[config.mk]
export PLATFORM = asap7
export DESIGN_NAME = car_signal_ctrl
export DESIGN_NICKNAME = d
export VERILOG_FILES = /design/src/rtl/car_signal_ctrl.sv
export SDC_FILE = /design/constraint.sdc
export NUM_CORES = 1
export LEC_CHECK = 0
export ABC_AREA = 1
export BUFFER_PORTS_ARGS = -buffer_cell BUFx3_ASAP7_75t_R
export CAP_MARGIN = 20
export CORE_AREA = 3 3 10.8 14
export CORNER = BC
export DETAILED_ROUTE_END_ITERATION = 7
export DIE_AREA = 0 0 13.8 17
export GPL_ROUTABILITY_DRIVEN = 0
export GPL_TIMING_DRIVEN = 0
export PLACE_DENSITY_LB_ADDON = 0.25
export SYNTH_ARGS = -nofsm -noshare
export SYNTH_HDL_FRONTEND = slang
export SYNTH_SLANG_ARGS = --single-unit
export TNS_END_PERCENT = 5
[constraint.sdc]
# times in ps, capacitances in fF
create_clock -name clk -period 400 [get_ports clk]
set_input_delay 0 -clock clk [delete_from_list [all_inputs] [get_ports clk]]
set_output_delay 0 -clock clk [all_outputs]
set_load 3 [all_outputs]
[src/rtl/car_signal_ctrl.sv]
`default_nettype none
// ==================================================================
// car_signal_ctrl: debounced hazard/turn/brake sequencing for car_led
// Revision 1.0
// ==================================================================
module car_signal_ctrl #(
    parameter int DEB_CYC = 4,
    parameter int TIMEOUT = 20
) (
    input  logic clk,
    input  logic reset,
    input  logic hazard_btn,
    input  logic stalk_left,
    input  logic stalk_right,
    input  logic brake_pedal,
    output logic emergency,
    output logic left,
    output logic right,
    output logic brake,
    output logic auto_cancel
);

    localparam int c_CNT_W = $clog2(DEB_CYC + 1);
    localparam int c_TMR_W = $clog2(TIMEOUT);

    typedef enum logic [1:0] {
        ST_IDLE     = 2'd0,
        ST_LEFT     = 2'd1,
        ST_RIGHT    = 2'd2,
        ST_WAIT_REL = 2'd3
    } state_t;

    // Bit 0 hazard, bit 1 left stalk, bit 2 right stalk.
    logic [2:0] w_raw;
    logic [2:0] w_db;
    logic [2:0] r_db_prev;
    logic [2:0] w_rise;

    assign w_raw  = {stalk_right, stalk_left, hazard_btn};
    assign w_rise = w_db & ~r_db_prev;

    generate
        for (genvar g = 0; g < 3; g++) begin : g_deb
            logic               r_db_bit;
            logic [c_CNT_W-1:0] r_cnt;

            always_ff @(posedge clk) begin
                if (!reset) begin
                    r_db_bit <= 1'b0;
                    r_cnt    <= '0;
                end else if (w_raw[g] == r_db_bit) begin
                    r_cnt <= '0;
                end else if (r_cnt == c_CNT_W'(DEB_CYC - 1)) begin
                    r_db_bit <= w_raw[g];
                    r_cnt    <= '0;
                end else begin
                    r_cnt <= r_cnt + 1'b1;
                end
            end

            assign w_db[g] = r_db_bit;
        end
    endgenerate

    state_t               r_state;
    state_t               w_next_state;
    logic [c_TMR_W-1:0]   r_timer;
    logic [c_TMR_W-1:0]   w_next_timer;
    logic                 r_wait_left;
    logic                 w_next_wait_left;
    logic                 w_cancel;
    logic                 r_hazard_on;
    logic                 r_left;
    logic                 r_right;
    logic                 r_brake;
    logic                 r_auto_cancel;

    logic w_rise_haz;
    logic w_rise_l;
    logic w_rise_r;
    logic w_db_l;
    logic w_db_r;

    assign w_rise_haz = w_rise[0];
    assign w_rise_l   = w_rise[1];
    assign w_rise_r   = w_rise[2];
    assign w_db_l     = w_db[1];
    assign w_db_r     = w_db[2];

    always_comb begin
        w_next_state     = r_state;
        w_next_timer     = r_timer;
        w_next_wait_left = r_wait_left;
        w_cancel         = 1'b0;
        // Any hazard toggle, or hazard already on, parks the turn logic.
        if (r_hazard_on || w_rise_haz) begin
            w_next_state = ST_IDLE;
            w_next_timer = '0;
        end else begin
            case (r_state)
                ST_IDLE: begin
                    if (w_rise_l && !w_db_r) begin
                        w_next_state = ST_LEFT;
                        w_next_timer = '0;
                    end else if (w_rise_r && !w_db_l) begin
                        w_next_state = ST_RIGHT;
                        w_next_timer = '0;
                    end
                end
                ST_LEFT: begin
                    if (w_rise_r) begin
                        w_next_state = ST_RIGHT;
                        w_next_timer = '0;
                    end else if (!w_db_l) begin
                        w_next_state = ST_IDLE;
                    end else if (r_timer == c_TMR_W'(TIMEOUT - 1)) begin
                        w_next_state     = ST_WAIT_REL;
                        w_next_wait_left = 1'b1;
                        w_cancel         = 1'b1;
                    end else begin
                        w_next_timer = r_timer + 1'b1;
                    end
                end
                ST_RIGHT: begin
                    if (w_rise_l) begin
                        w_next_state = ST_LEFT;
                        w_next_timer = '0;
                    end else if (!w_db_r) begin
                        w_next_state = ST_IDLE;
                    end else if (r_timer == c_TMR_W'(TIMEOUT - 1)) begin
                        w_next_state     = ST_WAIT_REL;
                        w_next_wait_left = 1'b0;
                        w_cancel         = 1'b1;
                    end else begin
                        w_next_timer = r_timer + 1'b1;
                    end
                end
                ST_WAIT_REL: begin
                    // Only the opposite stalk may restart from here.
                    if (r_wait_left && w_rise_r) begin
                        w_next_state = ST_RIGHT;
                        w_next_timer = '0;
                    end else if (!r_wait_left && w_rise_l) begin
                        w_next_state = ST_LEFT;
                        w_next_timer = '0;
                    end else if (!w_db_l && !w_db_r) begin
                        w_next_state = ST_IDLE;
                    end
                end
                default: begin
                    w_next_state = ST_IDLE;
                    w_next_timer = '0;
                end
            endcase
        end
    end

    always_ff @(posedge clk) begin
        if (!reset) begin
            r_state       <= ST_IDLE;
            r_timer       <= '0;
            r_wait_left   <= 1'b0;
            r_db_prev     <= '0;
            r_hazard_on   <= 1'b0;
            r_left        <= 1'b0;
            r_right       <= 1'b0;
            r_brake       <= 1'b0;
            r_auto_cancel <= 1'b0;
        end else begin
            r_state       <= w_next_state;
            r_timer       <= w_next_timer;
            r_wait_left   <= w_next_wait_left;
            r_db_prev     <= w_db;
            r_hazard_on   <= r_hazard_on ^ w_rise_haz;
            r_left        <= (w_next_state == ST_LEFT);
            r_right       <= (w_next_state == ST_RIGHT);
            r_brake       <= brake_pedal;
            r_auto_cancel <= w_cancel;
        end
    end

    assign emergency   = r_hazard_on;
    assign left        = r_left;
    assign right       = r_right;
    assign brake       = r_brake;
    assign auto_cancel = r_auto_cancel;

endmodule
`default_nettype wire

==> results of run 1 <==
## placed cells by master (no fill, tap or decap), drive strengths merged
master,count
INV,44
NOR2,34
BUF,31
DFFHQN,28
NAND2,25
AOI21,20
OAI21,18
AO21,10
AND2,6
AND3,5
NAND3,5
OA211,4
XOR2,2
NOR3,1
XNOR2,1
## stage by stage
stage / setup slack (ps) / total power [W] / cells / instance area [um^2]
3_5_place_dp: 207.3 / 0.0001318 / 294 / 27.50
3_3_place_gp: 207.0 / 0.0001317 / 294 / 27.50
5_1_grt: 192.5 / 0.0001833 / 312 / 28.81
2_1_floorplan: 222.4 / 0.0001281 / 207 / 24.44
6_report: 201.2 / 0.0001780 / 312 / 28.81
4_1_cts: 199.4 / 0.0001795 / 312 / 28.81
## state kept, by name (all words and copies together) (netlist names)
register,cells
auto_cancel,1
brake,1
emergency,1
g_deb.r_cnt,9
g_deb.r_db_bit,3
left,1
r_db_prev,3
r_state,2
r_timer,5
r_wait_left,1
right,1
## routing by layer
| metal | wire length [um] | track usage (%) | part of all wire, % | vias up |
|---|---|---|---|---|
| M1 | - | - | - | 693 |
| M2 | 151 | 3.973 | 38 | 781 |
| M3 | 211 | 4.798 | 53 | 24 |
| M4 | 23 | 0.8319 | 5.8 | 8 |
| M5 | 8 | 0.7012 | 2.0 | 0 |
| M6 | 0 | 0 | 0 | 0 |
| M7 | 0 | 0 | 0 | - |
## synthesized netlist by cell type
master and number:
INVx1_ASAP7_75t_R 41, NOR2x1_ASAP7_75t_R 32, DFFHQNx1_ASAP7_75t_R 28, NAND2x1_ASAP7_75t_R 23
AOI21x1_ASAP7_75t_R 20, OAI21x1_ASAP7_75t_R 18, AO21x1_ASAP7_75t_R 10, AND2x2_ASAP7_75t_R 6
AND3x1_ASAP7_75t_R 5, NAND3x1_ASAP7_75t_R 5, OA211x2_ASAP7_75t_R 4, BUFx2_ASAP7_75t_R 2
NAND2x2_ASAP7_75t_R 2, NOR2x2_ASAP7_75t_R 2, XOR2x2_ASAP7_75t_R 2, BUFx12f_ASAP7_75t_R 1
BUFx4f_ASAP7_75t_R 1, BUFx6f_ASAP7_75t_R 1, INVx4_ASAP7_75t_R 1, INVx8_ASAP7_75t_R 1
NOR3x1_ASAP7_75t_R 1, XNOR2x2_ASAP7_75t_R 1
## power groups by stage
stage,sequential [W],clock (W),combinational [W]
after floorplan,0.000113,0,0.0000154
after global placement,0.000113,0,0.0000189
after detailed placement,0.000113,0,0.0000189
after CTS,0.000109,0.0000486,0.0000220
after global routing,0.000109,0.0000513,0.0000228
final,0.000109,0.0000474,0.0000217
## worst max-delay path: cells and delay by family, from the launching register on
family | cells | cell delay (ps)
AND/OR/NAND/NOR | 4 | 65
flip-flops | 1 | 59
AO/OA/AOI/OAI | 2 | 37
buffers and inverters | 1 | 24
## timing repair
item	CTS	global route
resized for setup	0	0
hold buffers	14	0
setup buffers	0	0
hold endpoints to repair	19	0
## cells by family after synthesis
group	count (synthesis)
compound gates	52
xor+xnor	3
buf+inv	48
flops	28
simple gates	76
## worst min-delay path by stage
stage | cells after the start | endpoint
after floorplan | 1 | brake$_SDFF_PN0_
after global placement | 2 | brake$_SDFF_PN0_
after detailed placement | 2 | brake$_SDFF_PN0_
after CTS | 5 | brake$_SDFF_PN0_
after global routing | 3 | g_deb[0].r_db_bit$_SDFFE_PN0P_
final | 3 | g_deb[1].r_db_bit$_SDFFE_PN0P_
## layout make-up
type	count	area (um^2)
inverter	43	2.027
clock inverter	1	0.07290
timing repair buffer	23	1.808
fill	412	53.07
sequential	28	8.165
tap	78	2.274
multi-input combinational	131	13.57
clock buffer	3	0.2187
buffer	5	0.6707
==> reports/results.ini, run 1 <==
[drt]
drt-vias-per-instance = 4.827
route.vias.total = 1506
wl_um = 395
drt-pass1-iter-count = 2
drcViolationCount = 0
wire_per_inst_um = 1.266
dr.first_iter.drc_count = 33
final_antenna_net_count = 0

[floorplanning]
die-width_um = 13.80
core.rowCount = 39
core-area_um2 = 81.88
ioPinCount = 11
floorplan.die_area_um2 = 234.6
initial_utilization_pct = 29.84
floorplan.die.height_um = 17

[clock_network]
tritoncts = built
clkSinkCount = 28
ctsRootBufferMaster = BUFx2_ASAP7_75t_R
htreeDepth = 1
cts-buffers-inserted = 3
clock_tree.buffer_depth = 2
worst_setup_hold_path_clk_slew_ps = 40
clk_latency_ps = 41

[logic_synthesis]
synthesis.instances = 207
synth_xor_xnor_area_share_pct = 1.969
yosysSeqAreaShare_pct = 33.41
post_synth_and_or_nand_nor_area_fraction_pct = 29.95
post_synthesis_mean_instance_area_um2 = 0.1180
synth_comb_area_leader = simple AND/OR/NAND/NOR gates
synth_largest_area_cell = DFFHQNx1_ASAP7_75t_R
yosys.area_share.adder_pct = 0
synth-seq-cells = 28
synth_top_cells_by_area = DFFHQNx1_ASAP7_75t_R, NOR2x1_ASAP7_75t_R, AOI21x1_ASAP7_75t_R
yosys.area.top_type_share_pct = 33.41
yosys_warnings = 1
synth.distinct_cells = 22
synth_fp_nets = 213
synth-compound-area-share_pct = 23.63
synthesized_area_um2 = 24.44

[timing]
post_layout_min_period_ps = 198.8
timing.final.setup_violations = 0
max_slew_margin_pct = 80.59
finalCritPeriodShare_pct = 49.70
fmax_ghz = 5.030
grt_setup_unrepaired = no
finClkSkew_ps = 5.268
hold_slack_ps = 0.06250
finalSetupTns_ps = 0
worst-slew-pin-transition_ps = 62.10
drv_slew = 0
final_hold_viol_count = 0

[power]
internal-power_w = 0.0001285
clockPowerShare_pct = 26.7
fraction_of_power_spent_switching_nets_pct = 27.83
net-switching-power_w = 0.00004954
leakage_nw = 17.62
pwr-share-seq_pct = 61.2
combPwrFrac_pct = 12.2
max-vdd-ir-drop_v = 0.001530
p_per_cell_area_nw_per_um2 = 6179

[finish]
final_nets = 241
diodes_inserted = 0
finalCoreUtilization_pct = 35.19
synthToLayoutAreaGrowth_pct = 17.90
drive_gt1_share_pct = 21.79

[global_route]
grt_use_total_pct = 2.140
grt_max_degree = 17
globalRoute.totalOverflow = 0
first_global_vias = 1513
wire_length_of_the_first_global_routing_pass_um = 662

[setup_path]
r2r-start = r_state[0]$_SDFF_PN0_
timing.critical_path.cells = INVx1 -> NOR2x2 -> NAND3x1 -> OAI21x1 -> NOR2x2 -> NAND2x1 -> AOI21x1
crit_end = r_timer[1]$_SDFFE_PP0P_
cp_data_arrival_time_ps = 228
r2r.worst_path.cells = 7
cp_slowest_cell = DFFHQNx1_ASAP7_75t_R
critical-path-max-stage-delay_ps = 59
beginning_of_the_critical_path = r_state[0]$_SDFF_PN0_
path_max_fanout = 6
critical-path-top-cell-by-count = NOR2x2_ASAP7_75t_R
worst_setup_path_start_kind = register
critical_path_required_ps = 429
path_class = register to register
r2r_setup_slack_ps = 201
crit-reg2reg-capture = r_timer[1]$_SDFFE_PP0P_
critical_path.endpoint_type = register

[status]
status = finished, final reports clean

[place]
buffer_ports.inserted = 9
hpwl_um = 323.2

[job]
maxCapViolations = 0

[min_path]
hold_path.class = primary input to register
timing.hold.worst.start = reset

Power figures use the tool's default switching activity.
==> run 2, diff against run 1 <==
Settings changed: ABC_AREA 1 to 0, CORE_AREA 3 3 10.8 14 to 3 3 10.3 13.4, DIE_AREA 0 0 13.8 17 to 0 0 13.3 16.4.
Clock period 400 ps to 160 ps, I/O delays scaled along.
==> run 2 against run 1 <==
The run now ends with negative setup slack unresolved; sequential power grew to 2.5 times the previous value; final area shrank 6.4%; wire length shrank 0.25%; clock-buffer cell count grew 1; non-clock buffer count grew 13; combinational power grew 140%; synthesized cell count shrank 19%; hold slack gained 1.8 ps; critical endpoint is now r_timer[3]$_SDFFE_PP0P_; largest cell class unchanged.
==> reports/results.ini, run 2 <==
[floorplanning]
die-width_um = 13.30  ; -3.6%
initial_utilization_pct = 29.69  ; -0.15 points
floorplan.die_area_um2 = 218.1  ; -7.0%
core-area_um2 = 72.29  ; -12%
ioPinCount = 11  ; unchanged
floorplan.die.height_um = 16.40  ; -3.5%
core.rowCount = 37  ; -5.1%

[clock_network]
clkSinkCount = 28  ; unchanged
htreeDepth = 1  ; unchanged
ctsRootBufferMaster = BUFx2_ASAP7_75t_R
tritoncts = built
worst_setup_hold_path_clk_slew_ps = 36  ; -4 ps
clock_tree.buffer_depth = 2  ; unchanged
cts-buffers-inserted = 3  ; unchanged
clk_latency_ps = 39  ; -2 ps

[global_route]
globalRoute.totalOverflow = 0  ; unchanged
grt_max_degree = 16  ; -1
grt_use_total_pct = 2.125  ; -0.014 points
first_global_vias = 1389  ; -8.2%
wire_length_of_the_first_global_routing_pass_um = 618  ; -6.6%

[setup_path]
path_class = register to register
cp_data_arrival_time_ps = 210  ; -18 ps
crit-reg2reg-capture = r_timer[3]$_SDFFE_PP0P_
r2r.worst_path.cells = 6  ; -1
worst_setup_path_start_kind = register
r2r_setup_slack_ps = -11  ; -212 ps
r2r-start = g_deb[2].r_db_bit$_SDFFE_PN0P_
path_max_fanout = 7  ; +1
critical_path_required_ps = 199  ; -230 ps
critical_path.endpoint_type = register

[drt]
route.vias.total = 1563  ; +3.8%
wire_per_inst_um = 1.422  ; +12%
drt-pass1-iter-count = 2  ; unchanged
wl_um = 394  ; -0.25%
drcViolationCount = 0  ; unchanged
drt-vias-per-instance = 5.643  ; +17%
dr.first_iter.drc_count = 53  ; +61%
final_antenna_net_count = 0  ; unchanged

[power]
leakage_nw = 19.55  ; +11%
max-vdd-ir-drop_v = 0.003207  ; +110%
p_per_cell_area_nw_per_um2 = 16580  ; +170%
design_power_total_w = 0.0004471  ; +150%

[timing]
max_slew_margin_pct = 88.66  ; +8.1 points
setup_slack_ps = -10.74  ; -211.9 ps
post_layout_min_period_ps = 170.7  ; -28.08 ps
worst-slew-pin-transition_ps = 36.30  ; -25.80 ps
drv_slew = 0  ; unchanged
finClkSkew_ps = 4.276  ; -0.9918 ps
finalCritPeriodShare_pct = 106.7  ; +57 points
fmax_ghz = 5.857  ; +16%
grt_setup_unrepaired = yes
timing.final.setup_violations = 8  ; +8
final_hold_viol_count = 0  ; unchanged

[logic_synthesis]
yosys_warnings = 1  ; unchanged
yosysSeqAreaShare_pct = 38.04  ; +4.6 points
post_synthesis_mean_instance_area_um2 = 0.1285  ; +8.9%
synthesis.instances = 167  ; -19%
synth-seq-cells = 28  ; unchanged
synth_top_cells_by_area = DFFHQNx1_ASAP7_75t_R, AND3x1_ASAP7_75t_R, NAND2x1_ASAP7_75t_R
yosys.area.top_type_share_pct = 38.04  ; +4.6 points
synth_fp_nets = 173  ; -19%
postSynth.asyncResetShare_pct = 0  ; unchanged
synth.distinct_cells = 31  ; +41%
synthesized_area_um2 = 21.46  ; -12%
yosysMostFrequentCell = DFFHQNx1_ASAP7_75t_R
yosys_most_used_dff = DFFHQNx1_ASAP7_75t_R
synth_largest_area_cell = DFFHQNx1_ASAP7_75t_R
synth_top_cells_by_count = DFFHQNx1_ASAP7_75t_R, INVx1_ASAP7_75t_R, AND3x1_ASAP7_75t_R

[finish]
max_flop_register = g_deb.r_cnt
final-seq-area_um2 = 8.194  ; +0.36%
synthToLayoutAreaGrowth_pct = 25.61
layout.filler_cells = 342  ; -17%
layout.cells.non_filler = 277  ; -11%
most-common-layout-cells = DFFHQNx1_ASAP7_75t_R, BUFx3_ASAP7_75t_R, AND3x1_ASAP7_75t_R, INVx1_ASAP7_75t_R, BUFx2_ASAP7_75t_R
finalCoreUtilization_pct = 37.29  ; +2.1 points
drive_gt1_share_pct = 49.26  ; +27 points
final_nets = 210  ; -13%
diodes_inserted = 0  ; unchanged
area_occupied_by_multi_input_gates_um2 = 11.53  ; -15%
layout.cells.most_common = DFFHQNx1_ASAP7_75t_R
max_ffs_per_register = 9  ; unchanged
layout_top_registers = g_deb.r_cnt x9, r_timer x5

[job]
maxCapViolations = 0  ; unchanged

[min_path]
whs_endpoint = g_deb[0].r_cnt[1]$_SDFF_PP0_
timing.hold.worst.start = hazard_btn
worst_hold_path.num_cells = 4  ; +1
hold_path.class = primary input to register

[status]
status = finished, violations left
failed_checks = negative setup slack

[place]
buffer_ports.inserted = 10  ; +1
place.detailed.instances = 251  ; -15%
hpwl_um = 278.2  ; -14%
preCtsSetupSlack_ps = -18.12  ; -225.4 ps

==> run 2: kinds of logic after synthesis <==
| logic type | Yosys count | share of synthesized area, % |
|---|---|---|
| and+or+nand+nor | 65 | 27.04 |
| xor gates and xnor gates | 6 | 4.484 |
| AOI/OAI and AO/OA | 37 | 20.99 |
| buffers and inverters | 31 | 9.443 |
| DFF | 28 | 38.04 |
==> run 2: repair_timing <==
action | in CTS | in global routing
cloned | 0 | 1
setup endpoints to repair | 10 | 10
pin swaps | 3 | 11
hold buffers | 10 | 0
setup buffers | 7 | 6
resized for setup | 9 | 8
hold endpoints to repair | 15 | 0
==> run 2: how the worst max path moves through the flow <==
stage	start	to	cells past startpoint
5_1_grt	g_deb[1].r_db_bit$_SDFFE_PN0P_	r_timer[3]$_SDFFE_PP0P_	6
3_5_place_dp	r_timer[0]$_SDFFE_PP0P_	right$_SDFF_PN0_	6
4_1_cts	r_timer[0]$_SDFFE_PP0P_	right$_SDFF_PN0_	6
3_3_place_gp	r_timer[0]$_SDFFE_PP0P_	right$_SDFF_PN0_	6
6_report	g_deb[2].r_db_bit$_SDFFE_PN0P_	r_timer[3]$_SDFFE_PP0P_	6
2_1_floorplan	r_timer[0]$_SDFFE_PP0P_	right$_SDFF_PN0_	6
==> run 2: area by class of cell <==
type / count / area share [%]
multi-input combinational: 108 / 42.78
sequential: 28 / 30.39
timing repair buffer: 34 / 10.49
tap: 74 / 8.004
inverter: 22 / 4.110
buffer: 7 / 2.975
clock buffer: 4 / 1.244
==> run 2: metal layers <==
| layer | up-vias | GRT usage (%) | wire, um |
|---|---|---|---|
| M2 | 826 | 4.233 | 148 |
| M4 | 9 | 1.063 | 37 |
| M1 | 645 | - | - |
| M5 | 0 | 0.7926 | 12 |
| M7 | - | 0 | 0 |
| M3 | 83 | 4.250 | 195 |
| M6 | 0 | 0 | 0 |
==> run 2: power by group <==
part	internal [W]	switching, W
Combinational	0.0000294	0.0000228
Sequential	0.000269	0.00000364
Clock	0.0000409	0.0000815
Total	0.000339	0.000108
==> run 2: metrics by stage <==
step	area (um^2)	hold WS (ps)	TNS [ps]
2_1_floorplan	21.46	2.153	-42.09
3_3_place_gp	24.49	13.02	-114.8
3_5_place_dp	24.49	13.16	-109.6
4_1_cts	26.45	0.2014	-67.96
5_1_grt	26.96	0.6231	-86.75
6_report	26.96	1.858	-54.59
==> run 2: critical path, stage by stage (launching register included) <==
cell	delay (ps)
DFFHQNx1_ASAP7_75t_R	44
BUFx6f_ASAP7_75t_R	17
INVx5_ASAP7_75t_R	7
OR3x1_ASAP7_75t_R	18
AO33x2_ASAP7_75t_R	40
AO31x2_ASAP7_75t_R	20
AO32x1_ASAP7_75t_R	22
==> run 3, diff against run 2 <==
Settings changed: BUFFER_PORTS_ARGS -buffer_cell BUFx3_ASAP7_75t_R to not set, DONT_BUFFER_PORTS set to 1, MAX_ROUTING_LAYER set to M5.
==> run 3 against run 2 <==
The run still ends with negative setup slack unresolved; hold slack gained 0.074 ps; power shrank 0.33%; fmax shrank 0.26%; register-to-register slack is essentially flat; largest cell class unchanged.
==> reports/results.ini, run 3 (synthesis gave the netlist of run 2 again) <==
[drt]
drt-vias-per-instance = 5.474  ; -3.0%
drcViolationCount = 0  ; unchanged
wl_um = 390  ; -1.0%
final_antenna_net_count = 0  ; unchanged
drt-pass1-iter-count = 2  ; unchanged
route.vias.total = 1500  ; -4.0%
dr.first_iter.drc_count = 54  ; +1.9%
wire_per_inst_um = 1.423  ; about the same

[finish]
layout.cells.non_filler = 274  ; -1.1%
max_ffs_per_register = 9  ; unchanged
max_flop_register = g_deb.r_cnt
diodes_inserted = 0  ; unchanged
drive_gt1_share_pct = 48.00  ; -1.3 points
synthToLayoutAreaGrowth_pct = 23.64
layout.cells.most_common = DFFHQNx1_ASAP7_75t_R
layout_top_registers = g_deb.r_cnt x9, r_timer x5
most-common-layout-cells = DFFHQNx1_ASAP7_75t_R, BUFx2_ASAP7_75t_R, AND3x1_ASAP7_75t_R, INVx1_ASAP7_75t_R, BUFx3_ASAP7_75t_R
final_nets = 207  ; -1.4%
layout.filler_cells = 348  ; +1.8%

[setup_path]
crit-reg2reg-capture = right$_SDFF_PN0_
path_class = register to register
worst_setup_path_start_kind = register
r2r_setup_slack_ps = -11  ; about the same
r2r-start = r_db_prev[2]$_SDFF_PN0_
critical_path_required_ps = 202  ; +3 ps
critical_path.endpoint_type = register
cp_data_arrival_time_ps = 213  ; +3 ps
path_max_fanout = 3  ; -4
r2r.worst_path.cells = 5  ; -1

[floorplanning]
ioPinCount = 11  ; unchanged
floorplan.die_area_um2 = 218.1  ; unchanged
core.rowCount = 37  ; unchanged
core-area_um2 = 72.29  ; unchanged
initial_utilization_pct = 29.69  ; unchanged
die-width_um = 13.30  ; unchanged
floorplan.die.height_um = 16.40  ; unchanged

[place]
hpwl_um = 280.2  ; +0.72%
buffer_ports.inserted = 0  ; -10
place.detailed.instances = 241  ; -4.0%

[clock_network]
clock_tree.buffer_depth = 2  ; unchanged
clk_latency_ps = 40  ; about the same
clkSinkCount = 28  ; unchanged
htreeDepth = 1  ; unchanged
tritoncts = built
ctsRootBufferMaster = BUFx2_ASAP7_75t_R
worst_setup_hold_path_clk_slew_ps = 36  ; about the same
cts-buffers-inserted = 3  ; unchanged

[timing]
fmax_ghz = 5.842  ; -0.26%
worst-slew-pin-transition_ps = 37.36  ; +1.060 ps
max_slew_margin_pct = 88.32  ; -0.33 points
finClkSkew_ps = 4.160  ; -0.1159 ps
finalCritPeriodShare_pct = 107.0  ; +0.28 points
grt_setup_unrepaired = yes
timing.final.setup_violations = 8  ; unchanged
post_layout_min_period_ps = 171.2  ; +0.4487 ps
finalSetupTns_ps = -57.20  ; -2.609 ps
final_hold_viol_count = 0  ; unchanged
setup_slack_ps = -11.19  ; -0.4487 ps
drv_slew = 0  ; unchanged

[status]
failed_checks = negative setup slack
status = finished, violations left

[global_route]
grt_max_degree = 16  ; unchanged
grt_use_total_pct = 2.767  ; +0.64 points
first_global_vias = 1376  ; -0.94%
wire_length_of_the_first_global_routing_pass_um = 624  ; +0.97%
globalRoute.totalOverflow = 0  ; unchanged

[power]
max-vdd-ir-drop_v = 0.003857  ; +20%
combPwrFrac_pct = 11.1  ; -0.6 points
net-switching-power_w = 0.0001088  ; +0.84%
pwr-share-seq_pct = 61.2  ; +0.2 points
p_per_cell_area_nw_per_um2 = 16790  ; +1.3%
fraction_of_power_spent_switching_nets_pct = 24.43  ; +0.28 points
leakage_nw = 19.13  ; -2.2%
design_power_total_w = 0.0004456  ; -0.33%
clockPowerShare_pct = 27.8  ; +0.4 points
internal-power_w = 0.0003367  ; -0.71%

[min_path]
timing.hold.worst.start = stalk_right
hold_path.class = primary input to register
worst_hold_path.num_cells = 4  ; unchanged
whs_endpoint = g_deb[2].r_cnt[1]$_SDFF_PP0_

[job]
maxCapViolations = 0  ; unchanged

-- run 3: power by group through the flow --
| stage | combinational (W) | sequential (W) | clock [W] |
|---|---|---|---|
| floorplan | 0.0000362 | 0.000282 | 0 |
| CTS | 0.0000487 | 0.000273 | 0.000127 |
| global placement | 0.0000397 | 0.000283 | 0 |
| global route | 0.0000518 | 0.000273 | 0.000132 |
| finish | 0.0000494 | 0.000273 | 0.000124 |
| detailed placement | 0.0000396 | 0.000283 | 0 |
-- run 3: layout make-up --
class,count,area (um^2),area share (%)
Timing Repair Buffer,31,2.479,9.341
Multi-Input combinational cell,108,11.47,43.24
Inverter,22,1.079,4.066
Clock buffer,4,0.3353,1.264
Sequential cell,28,8.194,30.88
Buffer,7,0.8165,3.077
Tap cell,74,2.158,8.132
-- run 3: how the worst max path moves through the flow --
stage | from | endpoint | slack [ps]
6_report | r_db_prev[2]$_SDFF_PN0_ | right$_SDFF_PN0_ | -11
2_1_floorplan | r_timer[0]$_SDFFE_PP0P_ | right$_SDFF_PN0_ | -12
4_1_cts | r_timer[0]$_SDFFE_PP0P_ | right$_SDFF_PN0_ | -15
3_3_place_gp | r_timer[0]$_SDFFE_PP0P_ | right$_SDFF_PN0_ | -18
3_5_place_dp | r_timer[0]$_SDFFE_PP0P_ | right$_SDFF_PN0_ | -19
5_1_grt | r_db_prev[2]$_SDFF_PN0_ | right$_SDFF_PN0_ | -14
-- run 3: worst max-delay path: stages, from the launching register on --
cell and delay (ps):
DFFHQNx2_ASAP7_75t_R 56, BUFx3_ASAP7_75t_R 19, AND2x2_ASAP7_75t_R 18, OA211x2_ASAP7_75t_R 26
AO221x1_ASAP7_75t_R 27, OA211x2_ASAP7_75t_R 28
-- run 3: per-layer routing --
layer / global-route usage (%) / wire, um / vias up / part of all wire (%)
M1: - / - / 639 / -
M2: 4.199 / 148 / 801 / 38
M3: 4.333 / 198 / 49 / 51
M4: 1.099 / 32 / 11 / 8.2
M5: 0.6820 / 11 / 0 / 2.8
M6: - / 0 / 0 / 0
M7: - / 0 / - / 0
-- run 3: stage by stage --
step	setup WS (ps)	instance area [um^2]	utilization (%)	hold WS [ps]
floorplan	-11.63	21.46	-	2.153
global placement	-18.12	23.62	32.67	2.307
detailed placement	-18.53	23.62	32.67	2.364
CTS	-14.74	25.47	35.24	1.080
global route	-14.41	26.54	36.71	1.740
finish	-11.19	26.54	36.71	1.932
-- run 3: repair_timing --
item / in CTS / in global routing
setup buffers: 2 / 13
endpoints found under the hold margin: 19 / 0
resized for setup: 6 / 8
pin swaps: 4 / 8
setup endpoints to repair: 10 / 10
hold buffers: 16 / 0
